This design was run with a modified .lib file in place of the original IHP SG13G2 PDK's. Gate delays, capacitances and power were changed (see the excerpt below), so these are not the results of the original IHP SG13G2. The PDK's .lef, .gds and wire RC files are unchanged.

**src/rtl/fft_ctrl_pkg.sv**
```systemverilog
// Shared types and constants for the FFT frame scheduler.
package fft_ctrl_pkg;

  // Samples stored per FFT frame; the core also sees one primer sample first.
  localparam int FRAME_LEN = 512;
  localparam int SCNT_W    = $clog2(FRAME_LEN + 1);

  // Requester indices on the result-bus arbiter.
  localparam int REQ_DISP = 0;
  localparam int REQ_UART = 1;

  typedef enum logic [1:0] {
    IDLE     = 2'd0,
    FILL     = 2'd1,
    WAIT_FFT = 2'd2,
    PUBLISH  = 2'd3
  } state_t;

  // Observation bundle: FSM state plus the running sample count.
  typedef struct packed {
    state_t              state;
    logic [SCNT_W-1:0]   scnt;
  } dbg_t;

endpackage

```
**src/rtl/fft_rr_arb2.sv**
```systemverilog
// Two-way round-robin read arbiter for the FFT result bus.
// Handshake: a requester holds req high; a grant is issued only from an idle
// (gnt==0) cycle while eligible, appears the next cycle, and is held until the
// holder pulses rel; gnt returns to 0 the cycle after that rel.
module fft_rr_arb2
  import fft_ctrl_pkg::*;
(
  input  logic       clk,
  input  logic       rst,
  input  logic       eligible,
  input  logic [1:0] req,
  input  logic [1:0] rel,
  output logic [1:0] gnt,
  output logic       issue
);

  logic       last_uart;
  logic       pick_uart;
  logic [1:0] gnt_next;

  // Decide whether a grant goes out this cycle and to whom (tie -> not last served).
  always_comb begin
    issue     = (gnt == 2'b00) & eligible & (req != 2'b00);
    pick_uart = (req == 2'b11) ? ~last_uart : req[REQ_UART];
    gnt_next  = 2'b00;
    gnt_next[REQ_UART] = pick_uart;
    gnt_next[REQ_DISP] = ~pick_uart;
  end

  // Grant register: release only by the holder's rel, otherwise hold or issue.
  always_ff @(posedge clk) begin
    if (rst) begin
      gnt       <= 2'b00;
      last_uart <= 1'b1;
    end else if (gnt != 2'b00) begin
      if ((rel & gnt) != 2'b00) gnt <= 2'b00;
    end else if (issue) begin
      gnt       <= gnt_next;
      last_uart <= pick_uart;
    end
  end

endmodule

```
**src/rtl/fft_frame_sched.sv**
```systemverilog
// FFT frame scheduler: decimates audio strobes, feeds one primer plus FRAME_LEN
// samples per frame to the FFT core, waits for fft_done (with timeout),
// publishes frame_ready, and keeps results stable while a reader holds a grant.
module fft_frame_sched
  import fft_ctrl_pkg::*;
#(
  parameter int DECIM_W = 4,
  parameter int TIMEOUT = 16384,
  parameter int HOLDOFF = 0
) (
  input  logic               clk,
  input  logic               rst,
  input  logic               enable,
  input  logic [DECIM_W-1:0] decim,
  input  logic [7:0]         audio_in,
  input  logic               audio_strobe,
  input  logic               fft_done,
  output logic [7:0]         fft_audio_in,
  output logic               fft_audio_valid,
  input  logic [1:0]         req,
  input  logic [1:0]         rel,
  output logic [1:0]         gnt,
  output logic               frame_ready,
  output logic [15:0]        frame_cnt,
  output logic               busy,
  output logic               timeout_err,
  output dbg_t               dbg
);

  localparam int TCNT_W = $clog2(TIMEOUT + 1);
  localparam int HCNT_W = 16;
  localparam logic [SCNT_W-1:0] SCNT_LAST = SCNT_W'(FRAME_LEN);
  localparam logic [TCNT_W-1:0] TCNT_LAST = TCNT_W'(TIMEOUT - 1);
  localparam logic [HCNT_W-1:0] HOLD_LOAD = HCNT_W'(HOLDOFF);

  state_t              state;
  logic [SCNT_W-1:0]   scnt;
  logic [TCNT_W-1:0]   tcnt;
  logic [HCNT_W-1:0]   hcnt;
  logic [DECIM_W-1:0]  dcnt;
  logic [DECIM_W-1:0]  decim_act;
  logic [DECIM_W-1:0]  decim_lim;
  logic                taken;
  logic                eligible;
  logic                gnt_issue;
  logic                fwd;

  // A new decim value is picked up only when the count restarts at 0.
  always_comb begin
    decim_lim = (dcnt == '0) ? decim : decim_act;
    taken     = audio_strobe & enable & (dcnt == decim_lim);
    eligible  = (state == IDLE) | (state == PUBLISH) |
                ((state == FILL) & (scnt < SCNT_LAST));
    // The closing sample waits until no reader holds or is being handed the bus.
    fwd       = (state == FILL) & taken &
                ((scnt < SCNT_LAST) | ((gnt == 2'b00) & ~gnt_issue));
  end

  // Decimation counter: counts accepted strobes, frozen while enable is low.
  always_ff @(posedge clk) begin
    if (rst) begin
      dcnt      <= '0;
      decim_act <= '0;
    end else if (audio_strobe & enable) begin
      if (dcnt == '0) decim_act <= decim;
      if (dcnt == decim_lim) dcnt <= '0;
      else                   dcnt <= dcnt + 1'b1;
    end
  end

  fft_rr_arb2 u_arb (
    .clk      (clk),
    .rst      (rst),
    .eligible (eligible),
    .req      (req),
    .rel      (rel),
    .gnt      (gnt),
    .issue    (gnt_issue)
  );

  // Frame FSM with its counters and registered outputs.
  always_ff @(posedge clk) begin
    if (rst) begin
      state           <= IDLE;
      scnt            <= '0;
      tcnt            <= '0;
      hcnt            <= '0;
      fft_audio_in    <= 8'h00;
      fft_audio_valid <= 1'b0;
      frame_ready     <= 1'b0;
      frame_cnt       <= 16'h0000;
      busy            <= 1'b0;
      timeout_err     <= 1'b0;
    end else begin
      fft_audio_valid <= 1'b0;
      frame_ready     <= 1'b0;
      case (state)
        IDLE: begin
          if (hcnt != '0) begin
            hcnt <= hcnt - 1'b1;
          end else if (enable) begin
            state <= FILL;
            busy  <= 1'b1;
            scnt  <= '0;
          end
        end
        FILL: begin
          if (fwd) begin
            fft_audio_in    <= audio_in;
            fft_audio_valid <= 1'b1;
            if (scnt == SCNT_LAST) begin
              state <= WAIT_FFT;
              tcnt  <= '0;
            end else begin
              scnt <= scnt + 1'b1;
            end
          end
        end
        WAIT_FFT: begin
          tcnt <= tcnt + 1'b1;
          if (fft_done) begin
            state       <= PUBLISH;
            frame_ready <= 1'b1;
            frame_cnt   <= frame_cnt + 16'd1;
          end else if (tcnt == TCNT_LAST) begin
            state       <= IDLE;
            busy        <= 1'b0;
            timeout_err <= 1'b1;
          end
        end
        PUBLISH: begin
          state <= IDLE;
          busy  <= 1'b0;
          hcnt  <= HOLD_LOAD;
        end
        default: begin
          state <= IDLE;
          busy  <= 1'b0;
        end
      endcase
    end
  end

  assign dbg.state = state;
  assign dbg.scnt  = scnt;

endmodule

```
**config.mk**
```make
export PLATFORM = ihp-sg13g2
export DESIGN_NAME = fft_frame_sched
export DESIGN_NICKNAME = d
export VERILOG_FILES = /design/src/rtl/fft_ctrl_pkg.sv /design/src/rtl/fft_rr_arb2.sv /design/src/rtl/fft_frame_sched.sv
export SDC_FILE = /design/constraint.sdc
export NUM_CORES = 1
export LEC_CHECK = 0
export BUFFER_PORTS_ARGS = -buffer_cell sg13g2_buf_4
export CAP_MARGIN = 20
export CORE_MARGIN = 24
export CORE_UTILIZATION = 45
export DETAILED_ROUTE_END_ITERATION = 8
export LIB_FILES = /design/modified/sg13g2_stdcell_typ_1p20V_25C.lib
export PLACE_DENSITY_LB_ADDON = 0.15
export SKIP_CTS_REPAIR_TIMING = 1
export SLEW_MARGIN = 10
export SYNTH_ARGS = -nofsm -noshare
export SYNTH_HDL_FRONTEND = slang
export SYNTH_SLANG_ARGS = --single-unit
export TNS_END_PERCENT = 50
```
**constraint.sdc**
```tcl
create_clock -name clk -period 2.1 [get_ports clk]
set_clock_uncertainty 0.2 [all_clocks]
set_input_delay 0.42 -clock clk [delete_from_list [all_inputs] [get_ports clk]]
set_output_delay 0.42 -clock clk [all_outputs]
set_load 0.05 [all_outputs]
```
**ihp-sg13g2_excerpts/config.mk**
```make
# Excerpt of ihp-sg13g2/config.mk
# The design's config.mk overrides what is set with ?=.
export DONT_USE_CELLS += \
sg13g2_lgcp_1 \
sg13g2_sighold \
sg13g2_slgcp_1 \
sg13g2_dfrbp_2
export IO_PLACER_V ?= Metal2
export IO_PLACER_H ?= Metal3
export CORE_MARGIN ?= 17.5
export PLACE_DENSITY ?= 0.65
export MIN_ROUTING_LAYER    ?= Metal2
export MAX_ROUTING_LAYER    ?= Metal5
```
**ihp-sg13g2_excerpts/tech.lef**
```lef
# Excerpt of ihp-sg13g2/lef/sg13g2_tech.lef
LAYER Metal2
  TYPE ROUTING ;
  DIRECTION VERTICAL ;
  PITCH 0.48 ;
  WIDTH 0.20 ;
END Metal2
LAYER Metal3
  TYPE ROUTING ;
  DIRECTION HORIZONTAL ;
  PITCH 0.42 ;
  WIDTH 0.20 ;
END Metal3
LAYER Metal4
  TYPE ROUTING ;
  DIRECTION VERTICAL ;
  PITCH 0.48 ;
  WIDTH 0.20 ;
END Metal4
LAYER Metal5
  TYPE ROUTING ;
  DIRECTION HORIZONTAL ;
  PITCH 0.42 ;
  WIDTH 0.20 ;
END Metal5
# Excerpt of ihp-sg13g2/lef/sg13g2_stdcell.lef
SITE CoreSite
  CLASS CORE ;
  SIZE 0.48 BY 3.78 ;
END CoreSite
```
**ihp-sg13g2_excerpts/setRC.tcl**
```tcl
# Excerpt of ihp-sg13g2/setRC.tcl
# kohm/um and pF/um, for estimates until the routed wires are extracted.
set_layer_rc -layer Metal2 -resistance 2.53519E-03 -capacitance 1.69121E-04
set_layer_rc -layer Metal3 -resistance 1.54329E-03 -capacitance 1.82832E-04
set_layer_rc -layer Metal4 -resistance 6.31424E-04 -capacitance 1.66454E-04
set_layer_rc -layer Metal5 -resistance 6.84051E-04 -capacitance 8.57431E-05
set_wire_rc -signal -resistance 2.07259E-03 -capacitance 1.73072E-04
set_wire_rc -clock -resistance 2.48603E-03 -capacitance 1.44812E-04
```
**ihp-sg13g2_excerpts/modified/cells.lib**
```liberty
/* Modified .lib (not the original IHP SG13G2 values) */
/* An excerpt, not the whole library; the values are the modified ones that the flow read. Cells:
   for some kinds of gate, the type with the most instances after synthesis of the first run. It
   also covers part of the worst setup path after layout of the first run. Some of that path's arcs
   have their delay table, with only the index points near the path's slews and loads. Of an arc's
   conditions, only those that set its delay on the path are kept. Further tables are examples, with
   their first few index points only. Other cells, attributes and tables are omitted. */
/* /design/modified/sg13g2_stdcell_typ_1p20V_25C.lib (modified) */
library (sg13g2_stdcell_typ_1p20V_25C) {
  delay_model : table_lookup;
  capacitive_load_unit (1,pf);
  leakage_power_unit : "1pW";
  time_unit : "1ns";
  voltage_unit : "1V";
  input_threshold_pct_fall : 50;
  input_threshold_pct_rise : 50;
  nom_voltage : 1.2;
  output_threshold_pct_fall : 50;
  output_threshold_pct_rise : 50;
  slew_lower_threshold_pct_fall : 20;
  slew_lower_threshold_pct_rise : 20;
  slew_upper_threshold_pct_fall : 80;
  slew_upper_threshold_pct_rise : 80;
  power_lut_template (POWER_7x7ds1) {
    variable_1 : input_transition_time;
    variable_2 : total_output_net_capacitance;
  }
  lu_table_template (TIMING_DELAY_7x7ds1) {
    variable_1 : input_net_transition;
    variable_2 : total_output_net_capacitance;
  }
  power_lut_template (passive_POWER_7x1ds1) {
    variable_1 : input_transition_time;
  }
  cell (sg13g2_a22oi_1) {
    area : 10.8486;
    cell_leakage_power : 177.747;
    pin (Y) {
      direction : "output";
      function : "!((A1*A2)+(B1*B2))";
      timing () {
        related_pin : "A1";
        timing_sense : negative_unate;
        timing_type : combinational;
        cell_rise (TIMING_DELAY_7x7ds1) {
          index_1 ("0.0186, 0.0966");
          index_2 ("0.001, 0.0234");
          values ( \
            "0.0465048, 0.159573", \
            "0.0705441, 0.188216" \
          );
        }
      }
    }
    pin (A1) {
      direction : "input";
      capacitance : 0.00276221;
      rise_capacitance : 0.00274171;
      fall_capacitance : 0.00278272;
    }
    pin (A2) {
      direction : "input";
      capacitance : 0.00275516;
      rise_capacitance : 0.00280088;
      fall_capacitance : 0.00270945;
    }
    pin (B1) {
      direction : "input";
      capacitance : 0.0027037;
      rise_capacitance : 0.00282579;
      fall_capacitance : 0.00258162;
    }
    pin (B2) {
      direction : "input";
      capacitance : 0.0026837;
      rise_capacitance : 0.00274012;
      fall_capacitance : 0.00262728;
    }
  }
  cell (sg13g2_and2_1) {
    area : 9.072;
    cell_leakage_power : 127.977;
    pin (X) {
      direction : "output";
      function : "(A*B)";
      timing () {
        related_pin : "A";
        timing_sense : positive_unate;
        timing_type : combinational;
        cell_rise (TIMING_DELAY_7x7ds1) {
          index_1 ("0.0186, 0.0966");
          index_2 ("0.001, 0.0234, 0.039");
          values ( \
            "0.078231, 0.159397, 0.210966", \
            "0.116215, 0.198529, 0.250009" \
          );
        }
      }
    }
    pin (A) {
      direction : "input";
      capacitance : 0.00246628;
      rise_capacitance : 0.00246804;
      fall_capacitance : 0.00246452;
    }
    pin (B) {
      direction : "input";
      capacitance : 0.00246004;
      rise_capacitance : 0.00251181;
      fall_capacitance : 0.00240826;
    }
  }
  cell (sg13g2_buf_1) {
    area : 7.2576;
    cell_leakage_power : 94.8726;
    pin (X) {
      direction : "output";
      function : "A";
      timing () {
        related_pin : "A";
        timing_sense : positive_unate;
        timing_type : combinational;
        cell_fall (TIMING_DELAY_7x7ds1) {
          index_1 ("0.0966, 0.174, 0.3294");
          index_2 ("0.001, 0.0234");
          values ( \
            "0.0812072, 0.135029", \
            "0.10015, 0.155291", \
            "0.126089, 0.18486" \
          );
        }
      }
    }
    pin (A) {
      direction : "input";
      capacitance : 0.00156174;
      rise_capacitance : 0.00158198;
      fall_capacitance : 0.00154149;
    }
  }
  cell (sg13g2_dfrbpq_1) {
    area : 48.9888;
    cell_leakage_power : 408.413;
    pin (Q) {
      direction : "output";
      function : "IQ";
      timing () {
        related_pin : "CLK";
        timing_sense : non_unate;
        timing_type : rising_edge;
        cell_fall (TIMING_DELAY_7x7ds1) {
          index_1 ("0.0186, 0.0966");
          index_2 ("0.001, 0.0234");
          values ( \
            "0.206742, 0.280218", \
            "0.257138, 0.330783" \
          );
        }
      }
    }
    pin (CLK) {
      direction : "input";
      capacitance : 0.00185569;
      rise_capacitance : 0.00198946;
      fall_capacitance : 0.00169961;
      internal_power () {
        rise_power (passive_POWER_7x1ds1) {
          index_1 ("0.0186, 0.0966");
          values ( \
            "0.012041, 0.0116199" \
          );
        }
      }
    }
    pin (D) {
      direction : "input";
      capacitance : 0.000951145;
      rise_capacitance : 0.000944385;
      fall_capacitance : 0.000957912;
    }
    pin (RESET_B) {
      direction : "input";
      capacitance : 0.00340806;
      rise_capacitance : 0.00341472;
      fall_capacitance : 0.00340251;
    }
    ff (IQ,IQN) {
      clear : "RESET_B'";
      clocked_on : "CLK";
      next_state : "D";
    }
  }
  cell (sg13g2_inv_1) {
    area : 5.4432;
    cell_leakage_power : 49.1425;
    pin (Y) {
      direction : "output";
      function : "!(A)";
      timing () {
        related_pin : "A";
        timing_sense : negative_unate;
        timing_type : combinational;
        cell_rise (TIMING_DELAY_7x7ds1) {
          index_1 ("0.0186, 0.0966, 0.174");
          index_2 ("0.001, 0.0234");
          values ( \
            "0.0201534, 0.083199", \
            "0.0390367, 0.124831", \
            "0.0484701, 0.157809" \
          );
        }
      }
    }
    pin (A) {
      direction : "input";
      capacitance : 0.00246601;
      rise_capacitance : 0.00251051;
      fall_capacitance : 0.00242151;
    }
  }
  cell (sg13g2_mux2_1) {
    area : 18.144;
    cell_leakage_power : 152.73;
    pin (X) {
      direction : "output";
      function : "(!S*A0)+(S*A1)";
      timing () {
        related_pin : "A0";
        timing_sense : positive_unate;
        timing_type : combinational;
        cell_rise (TIMING_DELAY_7x7ds1) {
          index_1 ("0.0186, 0.0966");
          index_2 ("0.001, 0.0234, 0.039");
          values ( \
            "0.0769849, 0.1458, 0.189055", \
            "0.111591, 0.18073, 0.22408" \
          );
        }
      }
      internal_power () {
        related_pin : "S";
        rise_power (POWER_7x7ds1) {
          index_1 ("0.0186, 0.0966, 0.174");
          index_2 ("0.001, 0.0234");
          values ( \
            "0.00680758, 0.00709303", \
            "0.00673907, 0.00701005", \
            "0.00671567, 0.00693355" \
          );
        }
      }
    }
    pin (A0) {
      direction : "input";
      capacitance : 0.00269713;
      rise_capacitance : 0.00273832;
      fall_capacitance : 0.00265594;
    }
    pin (A1) {
      direction : "input";
      capacitance : 0.00279807;
      rise_capacitance : 0.00283909;
      fall_capacitance : 0.00275705;
    }
    pin (S) {
      direction : "input";
      capacitance : 0.0048988;
      rise_capacitance : 0.00494369;
      fall_capacitance : 0.00485391;
    }
  }
  cell (sg13g2_nand2_1) {
    area : 7.2576;
    cell_leakage_power : 52.8096;
    pin (Y) {
      direction : "output";
      function : "!(A*B)";
    }
    pin (A) {
      direction : "input";
      capacitance : 0.00202015;
      rise_capacitance : 0.00204935;
      fall_capacitance : 0.00199095;
    }
    pin (B) {
      direction : "input";
      capacitance : 0.00208468;
      rise_capacitance : 0.00216722;
      fall_capacitance : 0.00200214;
    }
  }
  cell (sg13g2_nand4_1) {
    area : 10.8864;
    pin (Y) {
      direction : "output";
      function : "!(A*B*C*D)";
      timing () {
        related_pin : "D";
        timing_sense : negative_unate;
        timing_type : combinational;
        cell_fall (TIMING_DELAY_7x7ds1) {
          index_1 ("0.174, 0.3294");
          index_2 ("0.001, 0.0234");
          values ( \
            "0.19228, 0.476423", \
            "0.231785, 0.538103" \
          );
        }
      }
    }
    pin (A) {
      direction : "input";
      capacitance : 0.00200972;
      rise_capacitance : 0.00203173;
      fall_capacitance : 0.00198771;
    }
    pin (B) {
      direction : "input";
      capacitance : 0.00210724;
      rise_capacitance : 0.00217489;
      fall_capacitance : 0.00203958;
    }
    pin (C) {
      direction : "input";
      capacitance : 0.00212035;
      rise_capacitance : 0.00219689;
      fall_capacitance : 0.0020438;
    }
    pin (D) {
      direction : "input";
      capacitance : 0.00209954;
      rise_capacitance : 0.00218489;
      fall_capacitance : 0.00201419;
    }
  }
  cell (sg13g2_nor2_1) {
    area : 7.2576;
    cell_leakage_power : 72.9727;
    pin (Y) {
      direction : "output";
      function : "!(A+B)";
      timing () {
        related_pin : "B";
        timing_sense : negative_unate;
        timing_type : combinational;
        cell_rise (TIMING_DELAY_7x7ds1) {
          index_1 ("0.0186, 0.0966");
          index_2 ("0.001, 0.0234");
          values ( \
            "0.0425324, 0.201461", \
            "0.069982, 0.243826" \
          );
        }
      }
      internal_power () {
        related_pin : "B";
        rise_power (POWER_7x7ds1) {
          index_1 ("0.0186, 0.0966, 0.174");
          index_2 ("0.001, 0.0234, 0.039");
          values ( \
            "0.00191086, 0.00226826, 0.00227041", \
            "0.0018395, 0.00205158, 0.00208197", \
            "0.00197131, 0.00203266, 0.00204895" \
          );
        }
      }
    }
    pin (A) {
      direction : "input";
      capacitance : 0.00215888;
      rise_capacitance : 0.00213865;
      fall_capacitance : 0.00217912;
    }
    pin (B) {
      direction : "input";
      capacitance : 0.00207253;
      rise_capacitance : 0.00212487;
      fall_capacitance : 0.00202019;
    }
  }
  cell (sg13g2_o21ai_1) {
    area : 9.072;
    cell_leakage_power : 153.234;
    pin (Y) {
      direction : "output";
      function : "!((A1+A2)*B1)";
      timing () {
        related_pin : "A1";
        timing_sense : negative_unate;
        timing_type : combinational;
        cell_rise (TIMING_DELAY_7x7ds1) {
          index_1 ("0.0186, 0.0966");
          index_2 ("0.001, 0.0234, 0.039");
          values ( \
            "0.0715204, 0.239281, 0.354153", \
            "0.102023, 0.273954, 0.389129" \
          );
        }
      }
    }
    pin (A1) {
      direction : "input";
      capacitance : 0.00313554;
      rise_capacitance : 0.00322169;
      fall_capacitance : 0.0030494;
    }
    pin (A2) {
      direction : "input";
      capacitance : 0.00310676;
      rise_capacitance : 0.00328061;
      fall_capacitance : 0.0029329;
    }
    pin (B1) {
      direction : "input";
      capacitance : 0.00298496;
      rise_capacitance : 0.00306865;
      fall_capacitance : 0.00290127;
    }
  }
  cell (sg13g2_or2_1) {
    area : 9.072;
    cell_leakage_power : 109.15;
    pin (X) {
      direction : "output";
      function : "(A+B)";
    }
    pin (A) {
      direction : "input";
      capacitance : 0.00192563;
      rise_capacitance : 0.00191825;
      fall_capacitance : 0.00193299;
    }
    pin (B) {
      direction : "input";
      capacitance : 0.00179175;
      rise_capacitance : 0.00183219;
      fall_capacitance : 0.00175131;
    }
  }
  cell (sg13g2_or3_1) {
    area : 12.7008;
    pin (X) {
      direction : "output";
      function : "(A+B+C)";
      timing () {
        related_pin : "C";
        timing_sense : positive_unate;
        timing_type : combinational;
        cell_fall (TIMING_DELAY_7x7ds1) {
          index_1 ("0.0186, 0.0966");
          index_2 ("0.001, 0.0234, 0.039");
          values ( \
            "0.15319, 0.25481, 0.307044", \
            "0.192175, 0.294679, 0.346502" \
          );
        }
      }
    }
    pin (A) {
      direction : "input";
      capacitance : 0.0020235;
      rise_capacitance : 0.00203175;
      fall_capacitance : 0.00201525;
    }
    pin (B) {
      direction : "input";
      capacitance : 0.00197155;
      rise_capacitance : 0.00200022;
      fall_capacitance : 0.00194289;
    }
    pin (C) {
      direction : "input";
      capacitance : 0.0018744;
      rise_capacitance : 0.00194952;
      fall_capacitance : 0.00179929;
    }
  }
  cell (sg13g2_tiehi) {
    area : 7.2576;
    cell_leakage_power : 70.8406;
    pin (L_HI) {
      direction : "output";
      function : "1";
    }
  }
  cell (sg13g2_xor2_1) {
    area : 14.5152;
    cell_leakage_power : 208.843;
    pin (X) {
      direction : "output";
      function : "(A^B)";
      timing () {
        related_pin : "B";
        timing_sense : positive_unate;
        timing_type : combinational;
        when : "!A";
        cell_fall (TIMING_DELAY_7x7ds1) {
          index_1 ("0.0186, 0.0966");
          index_2 ("0.001, 0.0234, 0.039");
          values ( \
            "0.0858224, 0.150389, 0.187691", \
            "0.118909, 0.185006, 0.222628" \
          );
        }
      }
    }
    pin (A) {
      direction : "input";
      capacitance : 0.00453876;
      rise_capacitance : 0.00459278;
      fall_capacitance : 0.00448474;
    }
    pin (B) {
      direction : "input";
      capacitance : 0.00405713;
      rise_capacitance : 0.00412125;
      fall_capacitance : 0.00399302;
    }
  }
}
```
The following results are with the modified .lib, not the original.
# ---- Word level (Yosys, flattened, before mapping)
# Cells that the tools add are included.
dict set report classes {
  n_addsub 5
  order_cmp 1
  n_eq_ne 17
  muxes 30
  bitwise_logic 19
  reduce_logical 24
}
# op n
set op_table {}
lappend op_table {{10-bit 2-to-1 mux} 4}
lappend op_table {{16-bit case mux with 2 select lines} 1}
lappend op_table {{15-bit 2-to-1 mux} 2}
lappend op_table {{15-bit case mux with 2 select lines} 1}
lappend op_table {{10-bit case mux with 2 select lines} 1}
lappend op_table {{2-bit 2-to-1 mux} 9}
lappend op_table {{16-bit by 1-bit adder with 16-bit output (second input constant)} 1}
lappend op_table {{16-bit 2-to-1 mux} 1}
lappend op_table {{16-bit nonzero test} 1}
lappend op_table {{16-bit by 1-bit subtractor with 16-bit output (second input constant)} 1}
lappend op_table {{15-bit by 1-bit adder with 15-bit output (second input constant)} 1}
lappend op_table {{15-bit by 14-bit equality test with 1-bit output (second input constant)} 1}
lappend op_table {{5-bit AND reduction} 3}
lappend op_table {{2-bit inequality test (second input constant)} 7}
lappend op_table {{2-bit nonzero test} 7}
lappend op_table {{10-bit by 1-bit adder with 10-bit output (second input constant)} 1}
lappend op_table {{10-bit equality test (second input constant)} 1}
lappend op_table {{10-bit less-than comparator (second input constant)} 1}
lappend op_table {{2-bit AND reduction} 5}
lappend op_table {{1-bit bitwise AND} 8}
lappend op_table {{4-bit 2-to-1 mux} 2}
lappend op_table {{2-bit case mux with 4 select lines} 1}
lappend op_table {{1-bit 2-to-1 mux} 7}
lappend op_table {{1-bit inverter} 7}
lappend op_table {{14 further kinds} 22}
dict set report totals {
  register_bits 82
  input_bits 21
  output_inout_bits 42
  word_cells 110
}

# ---- Logic depth before layout (Yosys ltp)
# Gate-level depths: netlist of the first run.
dict set report depth {
  depth_word 11
  ltp_mapped 10
  ltp_nobuf 6
}

# ---- Hierarchy
# Synthesis of the first run repeated with hierarchy kept, for this count alone.
dict set report unflattened {
  cells_unflattened 505
  area_unflattened_um2 8144.6
}
# mod instances cells_per_inst area_per_inst_um2 seq_area_each_um2
set modules_own_cells {}
lappend modules_own_cells {fft_frame_sched 1 483 7814.4 3870.1}
lappend modules_own_cells {fft_rr_arb2 1 22 330.2 147.0}

# ---- Least setup slack after synthesis of the first run
# OpenSTA, ideal clock, no wires.
dict set report synth_path {
  path_kind {register to register}
  from {register frame_cnt[1]}
  to {register frame_cnt[15]}
  setup_ns 0.165
  t_arrival_ns 1.688
  required_time_ns 1.735
  setup_slack_ns 0.047
  path_stages_with_launch 8
  n_path_buf 1
  synth_period_minus_slack_ns 2.053
  cell_sequence {dfrbpq_1 > nand4_1 > nor4_2 > and4_1 > buf_2 > nand4_1 > xor2_1 > nor2_2}
}
dict set report synth_between {
  elab_chain_cells 1
}
# item line
set synth_rtl {}
lappend synth_rtl {{start, declared} fft_frame_sched.sv:24} ;# output logic [15:0] frame_cnt,
lappend synth_rtl {{start signal, assigned} fft_frame_sched.sv:124} ;# frame_cnt <= frame_cnt + 16'd1;
lappend synth_rtl {{16-bit by 1-bit adder with 16-bit output} fft_frame_sched.sv:124}
# Every way passes these cells.
# A chain may end at the register's enable or synchronous reset.

# ---- Worst setup path after layout of the first run
dict set report layout_path {
  from {register hcnt[0]}
  to {register hcnt[11]}
}
dict set report layout_between {
  elab_chain_cells 3
  word_cells_on_any_way 6
  classes_between {add/sub: 1; eq/ne: 1; mux: 2; reduce/logical: 2}
}
# item line
set layout_rtl {}
lappend layout_rtl {{start, declared} fft_frame_sched.sv:39} ;# logic [HCNT_W-1:0] hcnt;
lappend layout_rtl {{start signal, assigned} fft_frame_sched.sv:100} ;# hcnt <= hcnt - 1'b1;
lappend layout_rtl {{16-bit by 1-bit subtractor with 16-bit output or 16-bit nonzero test (tied branches)} {fft_frame_sched.sv:100, fft_frame_sched.sv:99}}
lappend layout_rtl {{16-bit 2-to-1 mux or 2-bit by 1-bit inequality test with 1-bit output (tied branches)} n/a}
lappend layout_rtl {{16-bit case mux with 2 select lines or 2-bit AND reduction (tied branches)} n/a}
# Several ways; a longest one is shown, not always the timed one. The select of a mux whose other input is x is not followed.

# ---- Use of the excerpt's cells after synthesis of the first run
# cell_type n area_um2
set synth_cell_usage {}
lappend synth_cell_usage {dfrbpq_1 82 4017.1}
lappend synth_cell_usage {nor2_1 63 457.2}
lappend synth_cell_usage {buf_1 43 312.1}
lappend synth_cell_usage {nand2_1 38 275.8}
lappend synth_cell_usage {and2_1 28 254.0}
lappend synth_cell_usage {xor2_1 23 333.8}
lappend synth_cell_usage {o21ai_1 22 199.6}
lappend synth_cell_usage {mux2_1 21 381.0}
lappend synth_cell_usage {a22oi_1 18 195.3}
lappend synth_cell_usage {or2_1 13 117.9}
lappend synth_cell_usage {inv_1 13 70.8}
lappend synth_cell_usage {nand4_1 12 130.6}
lappend synth_cell_usage {or3_1 2 25.4}
lappend synth_cell_usage {tiehi 1 7.3}
lappend synth_cell_usage {{other types (17)} 131 1427.9}
lappend synth_cell_usage {total 510 8205.9}

# ---- Cell delays on the worst setup path of the routed design of the first run
# Loads are pin plus wire capacitance. Wire resistance can move a delay away from a plain table lookup.
dict set report layout_path_start {
  path_kind {register to register}
  launch_clock_arrival_ns 0.2679
}
# cell_type arc edges input_wire_delay_ns input_transition_ns output_load_pF cell_delay_ns
set layout_path_arcs {}
lappend layout_path_arcs {dfrbpq_1 CLK->Q rise->fall 0.0000 0.0275 0.0144 0.2564}
lappend layout_path_arcs {or3_1 A->X fall->fall 0.0001 0.0701 0.0141 0.2646}
lappend layout_path_arcs {nor4_2 D->Y fall->rise 0.0002 0.0916 0.0151 0.2049}
lappend layout_path_arcs {nand4_1 D->Y rise->fall 0.0002 0.2213 0.0089 0.3072}
lappend layout_path_arcs {buf_1 A->X fall->fall 0.0002 0.2538 0.0166 0.1532}
lappend layout_path_arcs {or3_1 C->X fall->fall 0.0002 0.0614 0.0130 0.2290}
lappend layout_path_arcs {xor2_1 B->X fall->fall 0.0001 0.0864 0.0048 0.1257}
lappend layout_path_arcs {nor2_1 B->Y fall->rise 0.0000 0.0620 0.0028 0.0712}
dict set report layout_capture {
  t_arrival_ns 1.8810
  required_time_ns 1.9956
  setup_slack_ns 0.1147
}

The following results are with the modified .lib, not the original.
==> results of run 1 <==
==> metal layers <==
layer	vias to the layer above	GRT usage [%]	wire length, um
Metal5	-	0	0
Metal4	0	0	220
Metal3	52	9.206	6301
Metal2	1627	15.81	8261
Metal1	2032	-	-
==> cells in the mapped netlist <==
cell             instances
sg13g2_dfrbpq_1         82
sg13g2_nor2_1           63
sg13g2_buf_1            43
sg13g2_nand2_1          38
sg13g2_and2_1           28
sg13g2_nand3_1          25
sg13g2_xor2_1           23
sg13g2_o21ai_1          22
sg13g2_mux2_1           21
sg13g2_a21oi_1          18
sg13g2_a22oi_1          18
sg13g2_nor3_1           18
sg13g2_xnor2_1          14
sg13g2_inv_1            13
sg13g2_or2_1            13
sg13g2_nand4_1          12
sg13g2_nor2b_1          11
sg13g2_nor4_1            9
sg13g2_buf_2             7
sg13g2_and4_1            6
sg13g2_and3_1            4
sg13g2_nand2b_1          4
sg13g2_nand3b_1          3
sg13g2_nor4_2            3
sg13g2_or4_1             3
sg13g2_a21o_1            2
sg13g2_a221oi_1          2
sg13g2_or3_1             2
sg13g2_buf_8             1
sg13g2_nor2_2            1
sg13g2_tiehi             1
==> worst max-delay path: cells and delay by family (launching register included) <==
kind / cells / cell delay, ps
and+or+nand+nor: 5 / 1070
DFF: 1 / 260
xor gates and xnor gates: 1 / 130
buffers and inverters: 1 / 150
==> state kept, by name, indices dropped and copies added, names as in the netlist, 2 cells and up <==
| signal | flops |
|---|---|
| fft_audio_in | 8 |
| hcnt | 16 |
| frame_cnt | 16 |
| state | 2 |
| scnt | 10 |
| dcnt | 4 |
| u_arb.gnt | 2 |
| decim_act | 4 |
| tcnt | 15 |
==> cells by family after synthesis <==
kind of cell / count (synthesis)
xor+xnor: 37
other cells: 1
compound gates: 62
buf+inv: 64
simple gates: 243
flops: 82
mux: 21
==> cell type report <==
type,count,area [sq um],area share [%]
inverters,13,70.76,0.6932
flip-flops and latches,82,4019,39.37
repair buffers,110,1256,12.30
clock buffers,31,518.9,5.084
tie cells,82,595.1,5.830
multi-input cells,363,3749,36.72
==> power by group through the flow <==
| stage | Combinational [mW] | Clock [mW] | Sequential [mW] |
|---|---|---|---|
| after floorplan | 0.588 | 0 | 2.60 |
| after global placement | 0.809 | 0 | 2.58 |
| after detailed placement | 0.826 | 0 | 2.59 |
| after CTS | 0.832 | 0.857 | 2.57 |
| after global routing | 0.953 | 0.916 | 2.58 |
| final | 0.846 | 0.827 | 2.57 |
==> worst paths after layout <==
kind / start / end / slack [ps] / depth (start not counted)
min reg2reg: busy / busy / 140 / 2
max reg2reg: hcnt[0] / hcnt[11] / 110 / 7
max: hcnt[0] / hcnt[11] / 110 / 7
min: busy / busy / 140 / 2
==> reports/qor.tcl, run 1 <==
set qor(outcome) {complete, but fails checks}
set qor(failing_checks) {fanout limit}
set qor(wire_length_of_the_first_global_routing_pass_mm) 23.80
set qor(clockRootBuffer) {sg13g2_buf_4}
set qor(setup_tns_ps) 0
set qor(finalWirelength_mm) 14.78
set qor(yosys.cell_types.count) 31
set qor(power.internal_mw) 3.338
set qor(hpwlAfterDp_mm) 11.48
set qor(global_route.overflow_total) 0
set qor(worst_voltage_drop_across_the_vdd_grid_mv) 7.524
set qor(layout.cells.most_common) {sg13g2_tiehi}
set qor(post_route_cells_drive_above_1_share_pct) 15.57
set qor(final_cell_count_without_fillers) 681
set qor(muxShareOfSynthArea_pct) 4.643
set qor(relSlewSlack_pct) 86.50
set qor(maxCapViolCount) 0
set qor(cts_buffers) 17
set qor(post-route-min-period_ps) 1985
set qor(path_max_fanout) 4
set qor(nNetsFinal) 690
set qor(finalWorstSetupSlack_ps) 114.7
set qor(fmax_ghz) 0.5037
set qor(yosys_warnings) 1
set qor(yosysTopAreaCellShare_pct) 48.95
set qor(cts_tree) {built}
set qor(crit_slowest_cell) {sg13g2_nand4_1}
set qor(clkTransAtPathRegs_ps) 30
set qor(rsz0062_at_grt) {true}
set qor(design.portCount) 63
set qor(most_frequent_cells_in_the_layout) {82 x sg13g2_tiehi, 81 x sg13g2_dfrbpq_1, 63 x sg13g2_nor2_1, 63 x sg13g2_buf_4, 44 x sg13g2_buf_1}
set qor(synth_compound_area_share_pct) 7.465
set qor(dp_worst_setup_slack_ps) -52.44
set qor(initial_utilization_pct) 45.99
set qor(netlist_instances) 510
set qor(cp_data_arrival_time_ps) 1880
set qor(std_cell_rows) 35
set qor(power.net_switching_mw) 0.9044
set qor(place.port_buffers) 62
set qor(fillers) 1014
set qor(combinationalPowerShare_pct) 19.9
set qor(worstSetupEndpointType) {register}
set qor(worstPathCellList) {or3_1, nor4_2, nand4_1, buf_1, or3_1, xor2_1, nor2_1}
set qor(timing.setup.critical_path_class) {reg -> reg}
set qor(min_path_type) {reg -> reg}
set qor(fin_util_pct) 57.20
set qor(syn_area_per_cell_sq_um) 16.09
set qor(synth_comb_area_leader) {simple AND/OR/NAND/NOR gates}
set qor(yosys.area_share.xor_xnor_pct) 6.545
set qor(place_inst) 642
set qor(fanout_violations) 1
set qor(critical-path-max-stage-delay_ps) 310
set qor(synth_area_sq_um) 8207
set qor(place_congestion) 0.5048
set qor(final_report_hold_violation_count) 0
set qor(route.detailed.drc) 0
set qor(cts_htree_levels) 4
set qor(clock_path_buffers) 2
set qor(synth_sequential_area_ratio_pct) 48.95
set qor(netSwitchingFraction_pct) 21.31
set qor(drt-vias-per-instance) 5.449
set qor(routed_wire_length_per_instance_um) 21.71
set qor(final_min_period_over_clock_period_pct) 94.54
set qor(syn_to_final_growth_pct) 24.39
set qor(first_global_vias) 3731
set qor(initial_antenna_violation_count) 0
set qor(sequential_power_share_pct) 60.6
set qor(nWellTaps) 0
set qor(critPathRequiredTime_ps) 2000
set qor(die-area_sq_um) 33510
set qor(die_h_um) 183.0
set qor(report.final.slew_viol_count) 0
set qor(post_synth_main_area_contributors) {sg13g2_dfrbpq_1 49%, sg13g2_nor2_1 5.6%, sg13g2_mux2_1 4.6%}
set qor(die-width_um) 183.0
set qor(clock_power_share_pct) 19.5
set qor(ant_nets) 0
set qor(tritoncts_num_sinks) 82
set qor(dpl_cell_area_sq_um) 9587
set qor(cellLeakagePower_nw) 595.6
set qor(final_cell_area_sq_um) 10210
set qor(grt_use_total_pct) 6.068
set qor(synth.ff_latch_count) 82
set qor(worstMarginPinSlew_ps) 338.6
set qor(drt_iter0_markers) 176
set qor(coreArea_sq_um) 17840
set qor(synthSimpleGateAreaFrac_pct) 26.58
set qor(detailroute.via_count) 3711
set qor(netlist.top_cell.by_area) {sg13g2_dfrbpq_1}
set qor(startpoint_type) {register}
set qor(power_density_nw_per_um2) 415.7
set qor(insertion_delay_ps) 270
set qor(antennaDiodeCount) 0
set qor(hold-worst-slack_ps) 141.9
set qor(worst_path_most_repeated_cell) {sg13g2_or3_1}
set qor(grt_start_max_net_pins) 17
set qor(p_total_mw) 4.243
set qor(report.final.setup_viol) 0
set qor(drtPass1Iterations) 4
Note: power is estimated with default switching activity, not from simulation.
==> run 2, diff against run 1 <==
--- a/config.mk
+++ b/config.mk
@@ -5,7 +5,7 @@
 export SDC_FILE = /design/constraint.sdc
 export NUM_CORES = 1
 export LEC_CHECK = 0
-export BUFFER_PORTS_ARGS = -buffer_cell sg13g2_buf_4
+export BUFFER_PORTS_ARGS = -buffer_cell sg13g2_buf_2
 export CAP_MARGIN = 20
 export CORE_MARGIN = 24
 export CORE_UTILIZATION = 45
==> constraint.sdc (replaced) <==
create_clock -name clk -period 2.1 [get_ports clk]
set_clock_uncertainty 0.2 [all_clocks]
set_input_delay 0.525 -clock clk [delete_from_list [all_inputs] [get_ports clk]]
set_output_delay 0.525 -clock clk [all_outputs]
set_load 0.05 [all_outputs]
The following results are with the modified .lib, not the original.
==> run 2 against run 1 <==
Against the previous run: the flow still finishes with violations (fanout limit); via count decreased by 1.4%; final cell count decreased by 0.59%; sequential power about the same; cell area decreased by 3.8%; global-route usage about the same; wire length decreased by 1.3%; core utilization decreased by 2.2 points; highest routed layer unchanged; die area unchanged.
==> reports/qor.tcl, run 2 (same netlist as run 1, synthesis figures left out) <==
set qor(initial_antenna_violation_count) 0 ;# unchanged
set qor(metal2Wirelength_mm) 8.221 ;# was 8.261 mm
set qor(finalWirelength_mm) 14.59 ;# was 14.78 mm
set qor(final_report_hold_violation_count) 0 ;# unchanged
set qor(nWellTaps) 0 ;# unchanged
set qor(worst_r2r_startpoint) {dcnt[1]} ;# was hcnt[0]
set qor(clock_path_buffers) 2 ;# unchanged
set qor(reg_to_reg_setup_timing_slack_ps) 190 ;# was 110 ps
set qor(failing_checks) {fanout limit} ;# unchanged
set qor(detailroute.via_count) 3658 ;# was 3711
set qor(timing.rr.end) {tcnt[5]} ;# was hcnt[11]
set qor(clkTransAtPathRegs_ps) 30 ;# about the same
set qor(hpwlAfterDp_mm) 11.25 ;# was 11.48 mm
set qor(critical_path.endpoint) {tcnt[5]} ;# was hcnt[11]
set qor(clockRootBuffer) {sg13g2_buf_4} ;# unchanged
set qor(die-area_sq_um) 33510 ;# unchanged
set qor(drt-vias-per-instance) 5.403 ;# was 5.449
set qor(worst-r2r-cell-count) 8 ;# was 7
set qor(largest_registers) {frame_cnt (16), hcnt (16), tcnt (15)} ;# unchanged
set qor(fillers) 1016 ;# was 1014
set qor(tritoncts_num_sinks) 82 ;# unchanged
set qor(insertion_delay_ps) 270 ;# about the same
set qor(rsz0062_at_grt) {false} ;# was true
set qor(critPathRequiredTime_ps) 2010 ;# was 2000 ps
set qor(initial_utilization_pct) 45.99 ;# unchanged
set qor(report.final.setup_viol) 0 ;# unchanged
set qor(ant_nets) 0 ;# unchanged
set qor(critical_path_cell_count) 8 ;# was 7
set qor(routed.top_layer) {Metal4} ;# unchanged
set qor(worstPathCellList) {nor3_1, mux2_1, a221oi_1, nand4_1, buf_1, nand2_1, buf_2, nor2_1} ;# was or3_1, nor4_2, nand4_1, buf_1, or3_1, xor2_1, nor2_1
set qor(worst_voltage_drop_across_the_vdd_grid_mv) 3.915 ;# was 7.524 mV
set qor(nNetsFinal) 686 ;# was 690
set qor(report.final.slew_viol_count) 0 ;# unchanged
set qor(worstSetupEndpointType) {register} ;# unchanged
set qor(final_min_period_over_clock_period_pct) 90.99 ;# was 94.54%
set qor(maxCapViolCount) 0 ;# unchanged
set qor(crit_slowest_cell) {sg13g2_dfrbpq_1} ;# was sg13g2_nand4_1
set qor(startpoint_type) {register} ;# unchanged
set qor(worstMarginPinSlew_ps) 331.1 ;# was 338.6 ps
set qor(drt_iter0_markers) 169 ;# was 176
set qor(fanout_violations) 1 ;# unchanged
set qor(power_density_nw_per_um2) 429.6 ;# was 415.7 nW/um^2
set qor(final_cell_area_sq_um) 9820 ;# was 10210 sq um
set qor(p_total_mw) 4.218 ;# was 4.243 mW
set qor(worstPathBufferInverterCount) 2 ;# was 1
set qor(relSlewSlack_pct) 86.79 ;# was 86.50%
set qor(timing.setup.critical_path_class) {reg -> reg} ;# unchanged
set qor(metal3_wirelength_mm) 6.174 ;# was 6.301 mm
set qor(critical-path-max-stage-delay_ps) 290 ;# was 310 ps
set qor(cellLeakagePower_nw) 621.0 ;# was 595.6 nW
set qor(cp_data_arrival_time_ps) 1820 ;# was 1880 ps
set qor(cts_tree) {built} ;# unchanged
set qor(coreArea_sq_um) 17840 ;# unchanged
set qor(most_frequent_cells_in_the_layout) {82 x sg13g2_dfrbpq_1, 82 x sg13g2_tiehi, 80 x sg13g2_buf_2} ;# was 82 x sg13g2_tiehi, 81 x sg13g2_dfrbpq_1, 63 x sg13g2_nor2_1, 63 x sg13g2_buf_4, 44 x sg13g2_buf_1
set qor(std_cell_rows) 35 ;# unchanged
set qor(min_path_type) {reg -> reg} ;# unchanged
set qor(critical_path.startpoint) {dcnt[1]} ;# was hcnt[0]
set qor(grt_use_total_pct) 6.060 ;# was 6.068%
set qor(grt_start_max_net_pins) 17 ;# unchanged
set qor(die_h_um) 183.0 ;# unchanged
set qor(wire_length_of_the_first_global_routing_pass_mm) 23.59 ;# was 23.80 mm
set qor(antennaDiodeCount) 0 ;# unchanged
set qor(drtPass1Iterations) 4 ;# unchanged
set qor(design.portCount) 63 ;# unchanged
set qor(die-width_um) 183.0 ;# unchanged
set qor(first_global_vias) 3755 ;# was 3731
set qor(syn_to_final_growth_pct) 19.66 ;# was 24.39%
set qor(cts_buffers) 17 ;# unchanged
set qor(route.detailed.drc) 0 ;# unchanged
set qor(post_route_cells_drive_above_1_share_pct) 15.21 ;# was 15.57%
set qor(path_max_fanout) 8 ;# was 4
set qor(metal4WireLength_um) 196 ;# was 220 um
set qor(place_congestion) 0.5029 ;# was 0.5048
set qor(place.port_buffers) 62 ;# unchanged
set qor(path_delay_family) {simple AND/OR/NAND/NOR gates} ;# unchanged
set qor(routed_wire_length_per_instance_um) 21.55 ;# was 21.71 um
set qor(cts_htree_levels) 4 ;# unchanged
set qor(global_route.overflow_total) 0 ;# unchanged
set qor(fmax_ghz) 0.5233 ;# was 0.5037 GHz
set qor(dpl_cell_area_sq_um) 9284 ;# was 9587 sq um
set qor(outcome) {complete, but fails checks} ;# unchanged
set qor(post-route-min-period_ps) 1911 ;# was 1985 ps
==> run 2: changes by cell type in the layout (fill, tap and decap cells not counted) <==
cell | before | now
sg13g2_nor4_2 | 5 | 4
sg13g2_buf_1 | 44 | 40
sg13g2_nor3_1 | 16 | 18
sg13g2_dfrbpq_2 | 1 | 0
sg13g2_nor4_1 | 7 | 8
sg13g2_nor3_2 | 2 | 0
sg13g2_dfrbpq_1 | 81 | 82
sg13g2_buf_2 | 18 | 80
sg13g2_nand2b_2 | 0 | 1
sg13g2_buf_4 | 63 | 1
sg13g2_nand2b_1 | 4 | 3
==> run 2: how the worst min path moves through the flow <==
stage	slack (ps)	cells past startpoint	end	from
3_3_place_gp	140	2	busy	busy
4_1_cts	150	2	busy	busy
6_report	140	2	busy	busy
3_5_place_dp	140	2	busy	busy
5_1_grt	180	2	busy	busy
2_1_floorplan	140	2	hcnt[15]	hcnt[15]
==> run 2: final cells by class <==
| type | count | area, sq um | area share [%] |
|---|---|---|---|
| flip-flops and latches | 82 | 4017 | 40.91 |
| multi-input cells | 363 | 3729 | 37.97 |
| repair buffers | 106 | 889.1 | 9.054 |
| tie cells | 82 | 595.1 | 6.061 |
| clock buffers | 31 | 518.9 | 5.285 |
| inverters | 13 | 70.76 | 0.7206 |
==> run 2: through the flow <==
stage / worst slack, ps / TNS (ps) / cells / util, % / hold WS (ps)
after global placement: -11.67 / -64.59 / 646 / 52.03 / 135.0
after global routing: 13.88 / 0 / 677 / 55.03 / 175.1
after CTS: 84.67 / 0 / 677 / 54.94 / 149.2
final: 189.2 / 0 / 677 / 55.03 / 144.1
after floorplan: 2.969 / 0 / 591 / - / 138.0
after detailed placement: -6.828 / -10.27 / 646 / 52.03 / 139.5
==> run 2: metal layers <==
metal / up-vias / track usage (%)
Metal3: 37 / 9.330
Metal5: - / 0
Metal2: 1597 / 15.61
Metal4: 0 / 0
Metal1: 2024 / -
==> run 2: power breakdown <==
group | total, mW | internal, mW | switching (mW)
clock network | 0.827 | 0.487 | 0.339
registers | 2.57 | 2.50 | 0.0640
logic | 0.824 | 0.343 | 0.481
==> run 2: worst register-to-register path, stage delays in order (launching register included) <==
cell             delay [ps]
sg13g2_dfrbpq_1         290
sg13g2_nor3_1           170
sg13g2_mux2_1           190
sg13g2_a221oi_1         180
sg13g2_nand4_1          240
sg13g2_buf_1            190
sg13g2_nand2_1          120
sg13g2_buf_2            120
sg13g2_nor2_1            50
